<file path="config.mk">
export PLATFORM = asap7
export DESIGN_NAME = apb_gpio_completer
export DESIGN_NICKNAME = d
export VERILOG_FILES = /design/src/rtl/apb_gpio_completer.sv
export SDC_FILE = /design/constraint.sdc
export NUM_CORES = 1
export LEC_CHECK = 0
export ABC_AREA = 0
export BUFFER_PORTS_ARGS = -buffer_cell BUFx3_ASAP7_75t_R
export CORE_MARGIN = 1
export CORE_UTILIZATION = 40
export CORNER = BC
export DETAILED_ROUTE_END_ITERATION = 7
export SLEW_MARGIN = 20
export SYNTH_ARGS = -nofsm -noshare
export SYNTH_HDL_FRONTEND = slang
export SYNTH_SLANG_ARGS = --single-unit
</file>
<file path="constraint.sdc">
# times in ps, capacitances in fF
create_clock -name clk -period 340 [get_ports clk]
set_clock_uncertainty 10 [all_clocks]
set_input_delay 17 -clock clk [delete_from_list [all_inputs] [get_ports clk]]
set_output_delay 17 -clock clk [all_outputs]
set_load 3 [all_outputs]
</file>
<file path="src/rtl/apb_gpio_completer.sv">
// apb_gpio_completer: APB completer owning the GPIO OUT/OE/IN register map.
// Define APB_GPIO_IRQ_EN to add IRQ_EN (0x0C), IRQ_STAT (0x10, W1C) and the irq output.
module apb_gpio_completer #(
    parameter int                    PADDR_SIZE  = 32,
    parameter int                    PDATA_SIZE  = 32,
    parameter int                    GPIO_WIDTH  = 32,
    parameter int                    WAIT_STATES = 0,
    parameter logic [PADDR_SIZE-1:0] BASE_ADDR   = '0
) (
    input  logic                    clk,
    input  logic                    rst,
    input  logic                    PSEL,
    input  logic                    PENABLE,
    input  logic [PADDR_SIZE-1:0]   PADDR,
    input  logic                    PWRITE,
    input  logic [PDATA_SIZE/8-1:0] PSTRB,
    input  logic [PDATA_SIZE-1:0]   PWDATA,
    output logic [PDATA_SIZE-1:0]   PRDATA,
    output logic                    PREADY,
    output logic                    PSLVERR,
    input  logic [GPIO_WIDTH-1:0]   gpio_in,
    output logic [GPIO_WIDTH-1:0]   gpio_out,
    output logic [GPIO_WIDTH-1:0]   gpio_oe
`ifdef APB_GPIO_IRQ_EN
    ,
    output logic                    irq
`endif
);
    localparam int SW = PDATA_SIZE / 8;

    typedef enum logic [1:0] {IDLE, WAIT, DONE} state_t;

    state_t                state_q, state_d;
    logic [3:0]            cnt_q, cnt_d;
    logic [PADDR_SIZE-1:0] addr_q, req_addr, offset;
    logic                  write_q, req_write;
    logic [SW-1:0]         strb_q;
    logic [PDATA_SIZE-1:0] wdata_q, lane_mask, rdata;
    logic [GPIO_WIDTH-1:0] out_q, out_d, oe_q, oe_d, sync1_q, sync2_q;
    logic [GPIO_WIDTH-1:0] wmask, wbits, rd;
    logic                  pready_q, pready_d, pslverr_q, pslverr_d;
    logic [PDATA_SIZE-1:0] prdata_q, prdata_d;
    logic                  accept, commit, err;
    logic                  hit_out, hit_oe, hit_in, hit_ien, hit_ist;

    for (genvar i = 0; i < SW; i++) begin : g_lane
        assign lane_mask[i*8 +: 8] = {8{strb_q[i]}};
    end

    assign wmask = lane_mask[GPIO_WIDTH-1:0];
    assign wbits = wdata_q[GPIO_WIDTH-1:0];

    // A setup phase is only recognised while idle; later phases use the latched request.
    assign accept    = state_q == IDLE && PSEL && !PENABLE;
    assign req_addr  = state_q == IDLE ? PADDR : addr_q;
    assign req_write = state_q == IDLE ? PWRITE : write_q;
    assign offset    = req_addr - BASE_ADDR;

    assign hit_out = offset == PADDR_SIZE'(0);
    assign hit_oe  = offset == PADDR_SIZE'(4);
    assign hit_in  = offset == PADDR_SIZE'(8);

    assign err = req_addr[1:0] != 2'b00
               || !(hit_out || hit_oe || hit_in || hit_ien || hit_ist)
               || (req_write && hit_in);

    // The error flag of the transfer in DONE is already held in pslverr_q.
    assign commit = state_q == DONE && write_q && !pslverr_q;
    assign out_d  = commit && hit_out ? (out_q & ~wmask) | (wbits & wmask) : out_q;
    assign oe_d   = commit && hit_oe ? (oe_q & ~wmask) | (wbits & wmask) : oe_q;

`ifdef APB_GPIO_IRQ_EN
    logic [GPIO_WIDTH-1:0] sync3_q, ien_q, ien_d, ist_q, ist_d;
    logic                  irq_q;

    assign hit_ien = offset == PADDR_SIZE'(12);
    assign hit_ist = offset == PADDR_SIZE'(16);
    assign ien_d   = commit && hit_ien ? (ien_q & ~wmask) | (wbits & wmask) : ien_q;
    // Rising edges are ORed in after the clear so a same-cycle set survives.
    assign ist_d   = (ist_q & ~(commit && hit_ist ? wbits & wmask : '0)) | (sync2_q & ~sync3_q);
    assign irq     = irq_q;

    // Edge-detect history, interrupt registers and the registered irq line.
    always_ff @(posedge clk or negedge rst) begin
        if (!rst) begin
            sync3_q <= '0;
            ien_q   <= '0;
            ist_q   <= '0;
            irq_q   <= 1'b0;
        end else begin
            sync3_q <= sync2_q;
            ien_q   <= ien_d;
            ist_q   <= ist_d;
            irq_q   <= |(ist_q & ien_q);
        end
    end
`else
    assign hit_ien = 1'b0;
    assign hit_ist = 1'b0;
`endif

    // Read mux uses next-state register values so a read right after a write sees it.
    always_comb begin
        rd = hit_out ? out_d : hit_oe ? oe_d : sync2_q;
`ifdef APB_GPIO_IRQ_EN
        rd = hit_ien ? ien_d : hit_ist ? ist_d : rd;
`endif
        rdata = '0;
        rdata[GPIO_WIDTH-1:0] = rd;
    end

    // FSM state register and wait-state counter.
    always_ff @(posedge clk or negedge rst) begin
        if (!rst) begin
            state_q <= IDLE;
            cnt_q   <= '0;
        end else begin
            state_q <= state_d;
            cnt_q   <= cnt_d;
        end
    end

    // Next state: count wait states while selected, abort to IDLE if PSEL drops.
    always_comb begin
        state_d = state_q;
        cnt_d   = cnt_q;
        case (state_q)
            IDLE: begin
                if (accept) begin
                    state_d = WAIT_STATES == 0 ? DONE : WAIT;
                    cnt_d   = 4'(WAIT_STATES);
                end
            end
            WAIT: begin
                if (!PSEL) begin
                    state_d = IDLE;
                    cnt_d   = '0;
                end else begin
                    cnt_d   = cnt_q - 4'd1;
                    state_d = cnt_q == 4'd1 ? DONE : WAIT;
                end
            end
            default: state_d = IDLE;
        endcase
    end

    // Response is formed on entry to DONE so it appears registered during the PREADY cycle.
    always_comb begin
        pready_d  = state_d == DONE;
        pslverr_d = pready_d && err;
        prdata_d  = pready_d && !err && !req_write ? rdata : '0;
    end

    // Request latch, GPIO registers, input synchroniser and registered response.
    always_ff @(posedge clk or negedge rst) begin
        if (!rst) begin
            addr_q    <= '0;
            write_q   <= 1'b0;
            strb_q    <= '0;
            wdata_q   <= '0;
            out_q     <= '0;
            oe_q      <= '0;
            sync1_q   <= '0;
            sync2_q   <= '0;
            pready_q  <= 1'b0;
            pslverr_q <= 1'b0;
            prdata_q  <= '0;
        end else begin
            if (accept) begin
                addr_q  <= PADDR;
                write_q <= PWRITE;
                strb_q  <= PSTRB;
                wdata_q <= PWDATA;
            end
            out_q     <= out_d;
            oe_q      <= oe_d;
            sync1_q   <= gpio_in;
            sync2_q   <= sync1_q;
            pready_q  <= pready_d;
            pslverr_q <= pslverr_d;
            prdata_q  <= prdata_d;
        end
    end

    assign PREADY   = pready_q;
    assign PSLVERR  = pslverr_q;
    assign PRDATA   = prdata_q;
    assign gpio_out = out_q;
    assign gpio_oe  = oe_q;
endmodule

</file>
# Word-level counts from Yosys, hierarchy flattened
# Cells that the tools add are included.
[word_totals] register_bits=237 latchBits=0 ramBits=0 rom_bits=0 in_bits=105 output_inout_bits=98 word_cells=65 mem_count=0
[op_classes] n_addsub=1 multipliers=0 div_mod_pow=0 n_lt_le_gt_ge=0 eq_ne=7 shift=0 mux=14 n_bitwise=6 reduce_logical=24
[ops] cell="$mux W32" n=6
[ops] cell="$and A32 B32 Y32" n=3
[ops] cell="$or A32 B32 Y32" n=2
[ops] cell="$eq A32 B3 Y1 const B" n=1
[ops] cell="$eq A32 B4 Y1 const B" n=1
[ops] cell="$logic_not A32 Y1" n=1
[ops] cell="$not A32 Y32" n=1
[ops] cell="$logic_and A1 B1 Y1" n=10
[ops] cell="$mux W4" n=2
[ops] cell="$pmux W4 S2" n=1
[ops] cell="$mux W2" n=3
[ops] cell="$logic_not A1 Y1" n=5
[ops] cell="$eq A2 B2 Y1 const B" n=2
[ops] cell="$eq A4 B1 Y1 const B" n=1
[ops] cell="$logic_or A1 B1 Y1" n=4
[ops] cell="$pmux W2 S2" n=1
[ops] cell="$reduce_bool A2 Y1" n=2
[ops] cell="$sub A4 B1 Y4 const B" n=1
[ops] cell="$eq A2 B1 Y1 const B" n=1
[ops] cell="$logic_not A2 Y1" n=1
[ops] cell="$ne A2 B2 Y1 const B" n=1
[ops] cell="$reduce_and A2 Y1" n=1
[ops] cell="$mux W1" n=1

# Longest topological paths before layout
# Gate-level depths: netlist of run 1.
[logic_depth] word_depth=12 depth_mapped=10 mapped_depth_nobuf=6

# Least setup slack after synthesis of run 1
# No wires, ideal clock.
[synth_timing] kind="register to register" start="register, netlist name PREADY" end="register prdata_q[10] (netlist: PRDATA[10])" arrival_time_ps=224.5 path_slack_ps=90.2 stages_incl_launch_ff=11 synth_period_minus_slack_ps=249.8 cell_sequence="DFFASRHQNx1 BUFx6f NAND2x2 BUFx6f AND4x1 NOR2x1 OR4x1 BUFx6f BUFx4f OA211x2 AOI211x1"
[synth_lines] item="end signal, assigned" line_no="181" rtl="prdata_q <= prdata_d;"
[synth_lines] item="end, declared" line_no="42" rtl="logic [PDATA_SIZE-1:0] prdata_q, prdata_d;"

# Final worst setup path of run 1
[layout_timing] start="register state_q[0]" end="register prdata_q[23] (netlist: PRDATA[23])"
[layout_via] elab_chain_cells=12 elab_cells_between_ends=33
[layout_lines] item="start, declared" line_no="33" rtl="state_t state_q, state_d;"
[layout_lines] item="start signal, assigned" line_no="118" rtl="state_q <= state_d;"
[layout_lines] item="$logic_not A2 Y1"
[layout_lines] item="$mux W32" line_no="55" rtl="assign req_addr = state_q == IDLE ? PADDR : addr_q;"
[layout_lines] item="$eq A32 B3 Y1 or $logic_not A32 Y1 (tied branches)" line_no="60, 59"
[layout_lines] item="$logic_or A1 B1 Y1 (2 in series)" line_no="64" rtl="|| !(hit_out || hit_oe || hit_in || hit_ien || hit_ist)"
[layout_lines] item="$logic_not A1 Y1" line_no="64"
[layout_lines] item="$logic_or A1 B1 Y1" line_no="64"
[layout_lines] item="$logic_or A1 B1 Y1" line_no="65" rtl="|| (req_write && hit_in);"
[layout_lines] item="$logic_not A1 Y1" line_no="151" rtl="prdata_d = pready_d && !err && !req_write ? rdata : '0;"
[layout_lines] item="$logic_and A1 B1 Y1 (2 in series)" line_no="151"
[layout_lines] item="$mux W32 (*)" line_no="151"
[layout_lines] item="net prdata_d[23]" line_no="42"
# The timed path passes the listed nets; every way through them passes the cells marked *.
# A chain may end at the register's enable or synchronous reset.

==> results.ini, run 1 <==
[worst_hold_path]
whs_path_depth = 7
worstHoldStart = PSTRB[3]
min_to = strb_q[3]
hold_class = input port to register

[routing]
m4WireLength_um = 369
drtIter0Drc = 264
vias = 13617
viasPerCell = 6.16
wl_m2_um = 1630
routed_wl_um = 4440
first_pass_iters = 4
wl_m3_um = 2280
route.top_layer_used = M5
drc = 0
final_antenna_net_count = 0
wire_per_inst_um = 2.00

[setup_path]
cp.required_ps = 388
reg2reg_to = PRDATA[23]
rrSetupSlack_ps = 21
arrival_ps = 367
r2r-start = state_q[0]
crit_path_start = state_q[0]
worstSetupStartpointType = register
path_class = register to register
end_kind = register
worstRegToRegCells = 7
critical_path.max_fanout = 36

[floorplanning]
die_height_um = 21.8
start_util = 0.407
fp.dieW_um = 21.8
top_level_ports = 203
core_sq_um = 383
die_area_sq_um = 473
row_count = 72

[clock_network]
htreeDepth = 1
cts_resized = 0
numCtsBuffers = 29
cts_sinks = 236
clock_latency_ps = 75
clk_pin_slew_worst_paths_ps = 12
clockBufferDepth = 3
tritoncts = done
ctsRootBufferMaster = BUFx4

[global_routing]
grt_max_degree = 69
overflow = 0
grt_pass1_vias = 11225
grt_pass1_wl_um = 6010
grtUsageTotal = 0.0983

[cells_and_area]
layout-drive-gt1-share = 0.507
fin_nets = 2152
num_antenna_cells = 0
synthToLayoutAreaGrowth_pct = 54.2
fin_util = 0.628
ff_latch_area_sq_um = 89.5
multiInputGateArea_sq_um = 55.6
nFillCells = 1880

[yosys]
ys_seq_elements = 236
synthCells = 984
synth_area_sq_um = 156
yosysSeqAreaShare = 0.573
yosysUniqueCellTypes = 28
avgSynthCellArea_sq_um = 0.159
async_flop_share = 1.00
synth_flop_cell = DFFASRHQNx1
ys.warnings.count = 1

[timing]
worstMarginPinSlew_ps = 152
setup_viol = 0
max_slew_margin = 0.526
rsz0062_at_grt = false
slew_violations = 0
timing.setup.tns_ps = 0
finalCritPeriodShare = 0.938
timing.final.hold_violations = 0
period_needed_ps = 319
max_freq_mhz = 3130

[placement]
dp_hpwl_um = 2530
gp_congestion = 0.548
portBuffers = 202

[power_and_ir_drop]
power_frac_comb = 0.189
power.switching_uw = 648
switching_share = 0.267
leakagePower_nw = 131
p_int_mw = 1.77
pwr-share-seq = 0.402
p_clk_frac = 0.409
powerDensity_nw_per_um2 = 10100
ir_worst_vdd_v = 0.00339

[flow_run]
cap_violations = 0

[outcome]
run_status = complete, no violations

metrics by stage:
stage	worst slack, ps	hold slack, ps	cells	cell area [sq um]	total power [mW]
CTS	23.6	-51.2	1897	217	2.34
global route	9.50	-1.60	2212	241	2.49
floorplan	90.2	-9.90	1219	166	1.16
detailed placement	32.7	7.24	1526	185	1.24
finish	21.0	4.36	2212	241	2.42
global placement	33.6	7.19	1526	185	1.24
sequential cells by signal, summed over array words and instances, names as in the netlist:
signal	flops
state_q	1
addr_q	32
write_q	1
gpio_out	32
cnt_q	4
sync2_q	32
PRDATA	32
wbits	32
strb_q	4
sync1_q	32
PSLVERR	1
PREADY	1
gpio_oe	32
how the worst max path moves through the flow:
| stage | end | cells after the start |
|---|---|---|
| final | PRDATA[23] | 7 |
| after detailed placement | PRDATA[21] | 7 |
| after global placement | PRDATA[21] | 7 |
| after floorplan | PRDATA[10] | 10 |
| after CTS | PRDATA[22] | 7 |
| after global routing | PRDATA[21] | 7 |
power groups by stage:
| stage | Combinational (mW) | Clock, mW | Sequential (mW) |
|---|---|---|---|
| after CTS | 0.367 | 0.998 | 0.973 |
| after global placement | 0.251 | 0 | 0.990 |
| after detailed placement | 0.252 | 0 | 0.989 |
| after global routing | 0.479 | 1.04 | 0.977 |
| after floorplan | 0.181 | 0 | 0.978 |
| final | 0.458 | 0.991 | 0.973 |
logic make-up (layout without fill, tap and decap cells):
kind of cell	count (synthesis)	after routing	share of synthesized area
AOI/OAI and AO/OA	371	371	0.252
other	1	236	0.000280
and+or+nand+nor	175	175	0.103
DFF	236	236	0.573
xor gates and xnor gates	1	1	0.00103
buffers and inverters	200	1049	0.0708
area by class of cell:
type                       instances  share of cell area
sequential                       236               0.372
timing repair buffer             854               0.276
multi-input combinational        547               0.231
tie                              236              0.0429
clock buffer                      50              0.0334
inverter                         143              0.0260
tap                              144              0.0175
clock inverter                     2             0.00164
placed cells by master (no fill, tap or decap):
| master | instances |
|---|---|
| OR4x1 | 13 |
| AND5x1 | 5 |
| NAND2x1 | 3 |
| OR3x1 | 1 |
| AOI22x1 | 1 |
| NOR2x1 | 86 |
| BUFx4 | 3 |
| OA21x2 | 66 |
| AOI21x1 | 65 |
| DFFASRHQNx1 | 236 |
| TIEHIx1 | 236 |
| OR2x2 | 5 |
| AO22x1 | 1 |
| NAND2x2 | 1 |
| BUFx3 | 214 |
| OAI21x1 | 1 |
| NOR3x1 | 3 |
| BUFx6f | 5 |
| AND2x2 | 35 |
| AND4x1 | 9 |
| BUFx5 | 1 |
| AND3x1 | 13 |
| BUFx2 | 638 |
| BUFx8 | 39 |
| AOI211x1 | 32 |
| BUFx16f | 2 |
| BUFx12 | 2 |
| CKINVDCx5p33 | 1 |
| INVx1 | 143 |
| AO21x1 | 172 |
| INVx3 | 1 |
| XNOR2x2 | 1 |
| OA222x2 | 1 |
| OA211x2 | 32 |
| AND3x4 | 1 |
per-layer routing:
metal / global-route usage / up-vias
M7: 0 / -
M2: 0.229 / 7532
M3: 0.204 / 746
M6: 0 / 0
M4: 0.0266 / 162
M5: 0.0223 / 0
M1: - / 5177
synth_stat cells (3+ instances only):
cell type    number  area share
AND2x2           35       0.020
DFFASRHQNx1     236        0.57
AND4x1            9      0.0059
BUFx3             5      0.0028
OA211x2          32       0.024
BUFx6f            6      0.0056
AOI21x1          65       0.049
NOR2x1           86       0.048
OR4x1            13      0.0085
INVx1           143       0.040
AO21x1          172       0.096
BUFx2            43       0.020
BUFx4f            3      0.0022
AND3x1           14      0.0078
OA21x2           66       0.043
NAND2x1           3      0.0017
NOR3x1            3      0.0031
OR2x2             5      0.0028
AND5x1            5      0.0037
AOI211x1         32       0.036
timing repair:
item / 4_1_cts / 5_1_grt
endpoints found under the hold margin: 180 / 115
setup buffers: 0 / 0
hold buffers: 319 / 313
worst max-delay path: stages (launching register included):
cell and delay, ps:
DFFASRHQNx1 68, NAND2x2 38, AND5x1 36, AOI22x1 16, OR4x1 30, BUFx3 33, OA211x2 46, AOI211x1 11
(Power assumes the default switching activity.)
==> inputs of run 2 (changes only) <==
--- a/config.mk
+++ b/config.mk
@@ -9,3 +9,3 @@
 export BUFFER_PORTS_ARGS = -buffer_cell BUFx3_ASAP7_75t_R
-export CORE_MARGIN = 1
+export CORE_MARGIN = 0.5
 export CORE_UTILIZATION = 40
==> constraint.sdc (replaced) <==
# times in ps, capacitances in fF
create_clock -name clk -period 340 [get_ports clk]
set_clock_uncertainty 10 [all_clocks]
set_input_delay 68 -clock clk [delete_from_list [all_inputs] [get_ports clk]]
set_output_delay 68 -clock clk [all_outputs]
set_load 3 [all_outputs]
==> run 2 against run 1 <==
Effect of this change:
- die area down 9.0%
- setup slack improved by 26 ps
- non-clock buffer count is 445 lower
- flip-flop and latch count unchanged
- cell count down 20%
- largest cell class unchanged
- register-to-register slack gained 26 ps
==> results.ini, run 2 (same netlist as run 1, synthesis figures left out) <==
[floorplanning]
die_height_um = 20.8  ; -4.6%
row_count = 73  ; +1.4%
top_level_ports = 203  ; unchanged
core_sq_um = 388  ; +1.4%
die_area_sq_um = 431  ; -9.0%
fp.dieW_um = 20.8  ; -4.6%
start_util = 0.402  ; -0.00558

[clock_network]
clk_pin_slew_worst_paths_ps = 13  ; about the same
ctsRootBufferMaster = BUFx4
clock_latency_ps = 76  ; about the same
clockBufferDepth = 3  ; unchanged
htreeDepth = 1  ; unchanged
numCtsBuffers = 28  ; -3.4%
cts_sinks = 236  ; unchanged
post-cts-setup-buffer-count = 0  ; unchanged
tritoncts = done

[worst_hold_path]
min_to = wbits[28]
whs_path_depth = 3  ; -4
worstHoldStart = PWDATA[28]
hold_class = input port to register

[global_routing]
overflow = 0  ; unchanged
grt_max_degree = 65  ; -5.8%
grt_pass1_vias = 10485  ; -6.6%
grt_pass1_wl_um = 5440  ; -9.5%
grtUsageTotal = 0.0982  ; -0.0000984

[power_and_ir_drop]
power_mw = 2.22  ; -8.4%
ir_worst_vdd_v = 0.00429  ; +27%
powerDensity_nw_per_um2 = 10700  ; +6.4%
leakagePower_nw = 110  ; -16%

[setup_path]
end_kind = register
critical_path.max_fanout = 36  ; unchanged
rrSetupSlack_ps = 47  ; +26 ps
path_class = register to register
worstRegToRegCells = 7  ; unchanged
worstSetupStartpointType = register
reg2reg_to = gpio_oe[11]
arrival_ps = 351  ; -15 ps
r2r-start = state_q[0]
cp.required_ps = 398  ; +10 ps

[cells_and_area]
fin_nets = 1706  ; -21%
nFillCells = 2018  ; +7.3%
num_antenna_cells = 0  ; unchanged
layout-drive-gt1-share = 0.371  ; -0.136
ff_latch_area_sq_um = 89.5  ; unchanged
layout_common_cells = 236 x DFFASRHQNx1, 236 x TIEHIx1, 216 x BUFx3
synthToLayoutAreaGrowth_pct = 32.7
fin_util = 0.533  ; -0.0949
multiInputGateArea_sq_um = 55.6  ; unchanged
layoutNonFillerInstCount = 1767  ; -20%
final_area_sq_um = 207  ; -14%

[timing]
finalCritPeriodShare = 0.863  ; -0.0751
whs_ps = 5.82  ; +1.46 ps
max_slew_margin = 0.580  ; +0.0536
timing.setup.tns_ps = 0  ; unchanged
max_freq_mhz = 3410  ; +8.7%
setup_slack_ps = 46.5  ; +25.5 ps
setup_viol = 0  ; unchanged
rsz0062_at_grt = false
timing.final.hold_violations = 0  ; unchanged
period_needed_ps = 293  ; -25.5 ps
worstMarginPinSlew_ps = 135  ; -17.2 ps
slew_violations = 0  ; unchanged

[routing]
routed_wl_um = 3570  ; -20%
final_antenna_net_count = 0  ; unchanged
m4WireLength_um = 296  ; -20%
vias = 11560  ; -15%
drc = 0  ; unchanged
first_pass_iters = 4  ; unchanged
drtIter0Drc = 356  ; +35%
wl_m3_um = 1800  ; -21%
wl_m2_um = 1350  ; -17%
viasPerCell = 6.54  ; +6.3%
wire_per_inst_um = 2.02  ; +0.71%

[placement]
portBuffers = 202  ; unchanged
dp_hpwl_um = 2310  ; -8.7%
dp_cells = 1530  ; +0.26%
gp_congestion = 0.562  ; +2.6%
placed_area_sq_um = 186  ; +0.13%
dp_slack_ps = 46.1  ; +13.4 ps

[outcome]
run_status = complete, no violations

[flow_run]
cap_violations = 0  ; unchanged

==> run 2: cell count changes in the layout (fill, tap and decap cells not counted), sizes merged <==
cell | previous run | this run
CKINVDC | 1 | 0
BUF | 904 | 458
==> run 2: layout make-up <==
cell class                      count  area share
Clock buffer                       49      0.0370
Clock inverter                      1    0.000423
Inverter                          143      0.0302
Multi-Input combinational cell    547       0.269
Sequential cell                   236       0.432
Tap cell                          146      0.0206
Tie cell                          236      0.0499
Timing Repair Buffer              409       0.161
==> run 2: worst max-delay path by stage <==
stage	startpoint	end	slack [ps]	cells after the start
2_1_floorplan	PREADY	PRDATA[10]	90	10
3_3_place_gp	PADDR[15]	PRDATA[20]	47	8
3_5_place_dp	PADDR[15]	gpio_oe[11]	46	8
4_1_cts	state_q[0]	PRDATA[22]	49	8
5_1_grt	state_q[0]	PRDATA[20]	37	7
6_report	state_q[0]	gpio_oe[11]	47	7
==> run 2: worst max-delay path, stage by stage, from the launching register on <==
cell and delay, ps:
DFFASRHQNx1 49, NAND2x2 29, AND5x1 36, AOI22x1 17, OR4x1 27, BUFx3 32
NOR2x1 54, AOI21x1 13
==> run 2: power by group <==
part	total, mW	switching [mW]	internal [mW]	leakage [nW]
registers	0.971	0.0733	0.898	27.8
logic	0.303	0.142	0.161	76.0
clock network	0.943	0.375	0.568	6.58
==> run 2: metal layers <==
metal	track usage	vias to the layer above	share of wire
M1	-	4284	-
M2	0.234	6463	0.38
M3	0.200	664	0.50
M4	0.0238	149	0.083
M5	0.0246	0	0.036
M6	0	0	0
M7	0	-	0
==> run 2: timing repair <==
| item | in CTS | in global routing |
|---|---|---|
| gates resized for setup | 0 | 0 |
| setup endpoints to repair | 0 | 0 |
| hold buffers | 142 | 45 |
| endpoints found under the hold margin | 145 | 45 |
==> inputs of run 3 (changes only) <==
--- a/config.mk
+++ b/config.mk
@@ -9,5 +9,5 @@
 export BUFFER_PORTS_ARGS = -buffer_cell BUFx3_ASAP7_75t_R
-export CORE_MARGIN = 0.5
 export CORE_UTILIZATION = 40
 export CORNER = BC
+export CTS_BUF_LIST = BUFx4_ASAP7_75t_R BUFx8_ASAP7_75t_R
 export DETAILED_ROUTE_END_ITERATION = 7
--- a/constraint.sdc
+++ b/constraint.sdc
@@ -5,2 +5,2 @@
 set_output_delay 68 -clock clk [all_outputs]
-set_load 3 [all_outputs]
+set_load 10 [all_outputs]
==> run 3 against run 2 <==
Effect of this change:
- via count fell by 1.3%
- combinational power fell by 2%
- routed wire length rose by 5.1%
- largest cell class unchanged
- power fell by 2.6%
- flip-flop and latch count did not move
==> results.ini, run 3 (same netlist as run 1, synthesis figures left out) <==
[flow_run]
cap_violations = 0  ; unchanged

[power_and_ir_drop]
leakagePower_nw = 109  ; -1.5%
powerDensity_nw_per_um2 = 10600  ; -1.4%
ir_worst_vdd_v = 0.00287  ; -33%

[cells_and_area]
num_antenna_cells = 0  ; unchanged
ff_latch_area_sq_um = 89.5  ; unchanged
nFillCells = 2054  ; +1.8%
multiInputGateArea_sq_um = 55.6  ; unchanged
layout_common_cells = 236 x DFFASRHQNx1, 236 x TIEHIx1, 213 x BUFx3
layout-drive-gt1-share = 0.356  ; -0.0143
synthToLayoutAreaGrowth_pct = 30.9
fin_nets = 1676  ; -1.8%

[routing]
first_pass_iters = 4  ; unchanged
vias = 11404  ; -1.3%
wire_per_inst_um = 2.17  ; +7.4%
drc = 0  ; unchanged
viasPerCell = 6.60  ; +0.82%
drtIter0Drc = 233  ; -35%
routed_wl_um = 3750  ; +5.1%
final_antenna_net_count = 0  ; unchanged

[worst_hold_path]
hold_class = input port to register
min_to = sync1_q[5]
whs_path_depth = 3  ; unchanged
worstHoldStart = gpio_in[5]

[placement]
dp_slack_ps = 43.7  ; -2.36 ps
dp_hpwl_um = 2510  ; +8.9%
portBuffers = 202  ; unchanged
gp_congestion = 0.546  ; -2.9%

[clock_network]
clock_latency_ps = 74  ; about the same
numCtsBuffers = 29  ; +3.6%
htreeDepth = 1  ; unchanged
cts_sinks = 236  ; unchanged
tritoncts = done
post-cts-setup-buffer-count = 0  ; unchanged
cts_resized = 0  ; unchanged
clockBufferDepth = 3  ; unchanged
clk_pin_slew_worst_paths_ps = 12  ; about the same
cts_hold_buf = 134  ; -5.6%
ctsRootBufferMaster = BUFx4

[global_routing]
overflow = 0  ; unchanged
grtUsageTotal = 0.0945  ; -0.00370
grt_pass1_wl_um = 5750  ; +5.8%
grt_pass1_vias = 10490  ; +0.048%
grt_max_degree = 75  ; +15%

[outcome]
run_status = complete, no violations

[timing]
rsz0062_at_grt = false
setup_slack_ps = 20.6  ; -25.9 ps
max_slew_margin = 0.573  ; -0.00708
finalCritPeriodShare = 0.939  ; +0.0763
timing.setup.tns_ps = 0  ; unchanged
period_needed_ps = 319  ; +25.9 ps
max_freq_mhz = 3130  ; -8.1%
worstMarginPinSlew_ps = 137  ; +2.26 ps
timing.final.hold_violations = 0  ; unchanged
slew_violations = 0  ; unchanged
setup_viol = 0  ; unchanged

[floorplanning]
die_height_um = 21.8  ; +4.8%
die_area_sq_um = 473  ; +9.9%
top_level_ports = 203  ; unchanged
core_sq_um = 383  ; -1.4%
start_util = 0.407  ; +0.00558
row_count = 72  ; -1.4%
fp.dieW_um = 21.8  ; +4.8%

[setup_path]
rrSetupSlack_ps = 21  ; -26 ps
critical_path.max_fanout = 64  ; +78%
arrival_ps = 365  ; +14 ps
cp.required_ps = 386  ; -12 ps
reg2reg_to = PRDATA[23]
worstSetupStartpointType = register
path_class = register to register
r2r-start = state_q[0]
end_kind = register
worstRegToRegCells = 7  ; unchanged

## run 3: how the worst max path moves through the flow
stage	from	end	slack, ps	cells past startpoint
2_1_floorplan	PREADY	PRDATA[10]	90	10
3_3_place_gp	PADDR[11]	PRDATA[21]	41	8
3_5_place_dp	PADDR[11]	PRDATA[23]	44	8
4_1_cts	state_q[0]	PRDATA[25]	36	7
5_1_grt	state_q[0]	PRDATA[23]	12	7
6_report	state_q[0]	PRDATA[23]	21	7
## run 3: per-layer routing
layer	wire, um	part of all wire	track usage
M7	0	0	0
M6	0	0	0
M5	142	0.038	0.0221
M4	300	0.080	0.0248
M3	1810	0.48	0.189
M2	1490	0.40	0.228
## run 3: final cells by class
type,instances,share of cell area
clock buffers,45,0.0346
tie cells,236,0.0505
multi-input cells,547,0.272
flip-flops and latches,236,0.438
repair buffers,378,0.154
well taps,144,0.0206
inverters,143,0.0306
## run 3: stage by stage
step | std cells | area [sq um] | util | hold slack (ps) | power [mW]
3_3_place_gp | 1526 | 185 | 0.484 | 20.9 | 1.24
5_1_grt | 1729 | 204 | 0.533 | 0.0119 | 2.23
6_report | 1729 | 204 | 0.533 | 5.64 | 2.16
2_1_floorplan | 1219 | 166 | - | 20.8 | 1.16
4_1_cts | 1705 | 202 | 0.528 | 0.265 | 2.16
3_5_place_dp | 1526 | 185 | 0.484 | 21.1 | 1.24
## run 3: power by group
part / internal [mW] / leakage [nW] / switching (mW)
clock: 0.526 / 6.01 / 0.363
combinational: 0.156 / 74.9 / 0.141
sequential: 0.898 / 27.8 / 0.0741
total: 1.58 / 109 / 0.578
## run 3: critical path, cell delays in order (launching register included)
cell	delay [ps]
DFFASRHQNx1	58
NAND2x2	34
AND5x1	36
AOI22x1	16
OR4x1	29
BUFx6f	21
OA211x2	54
AOI211x1	11
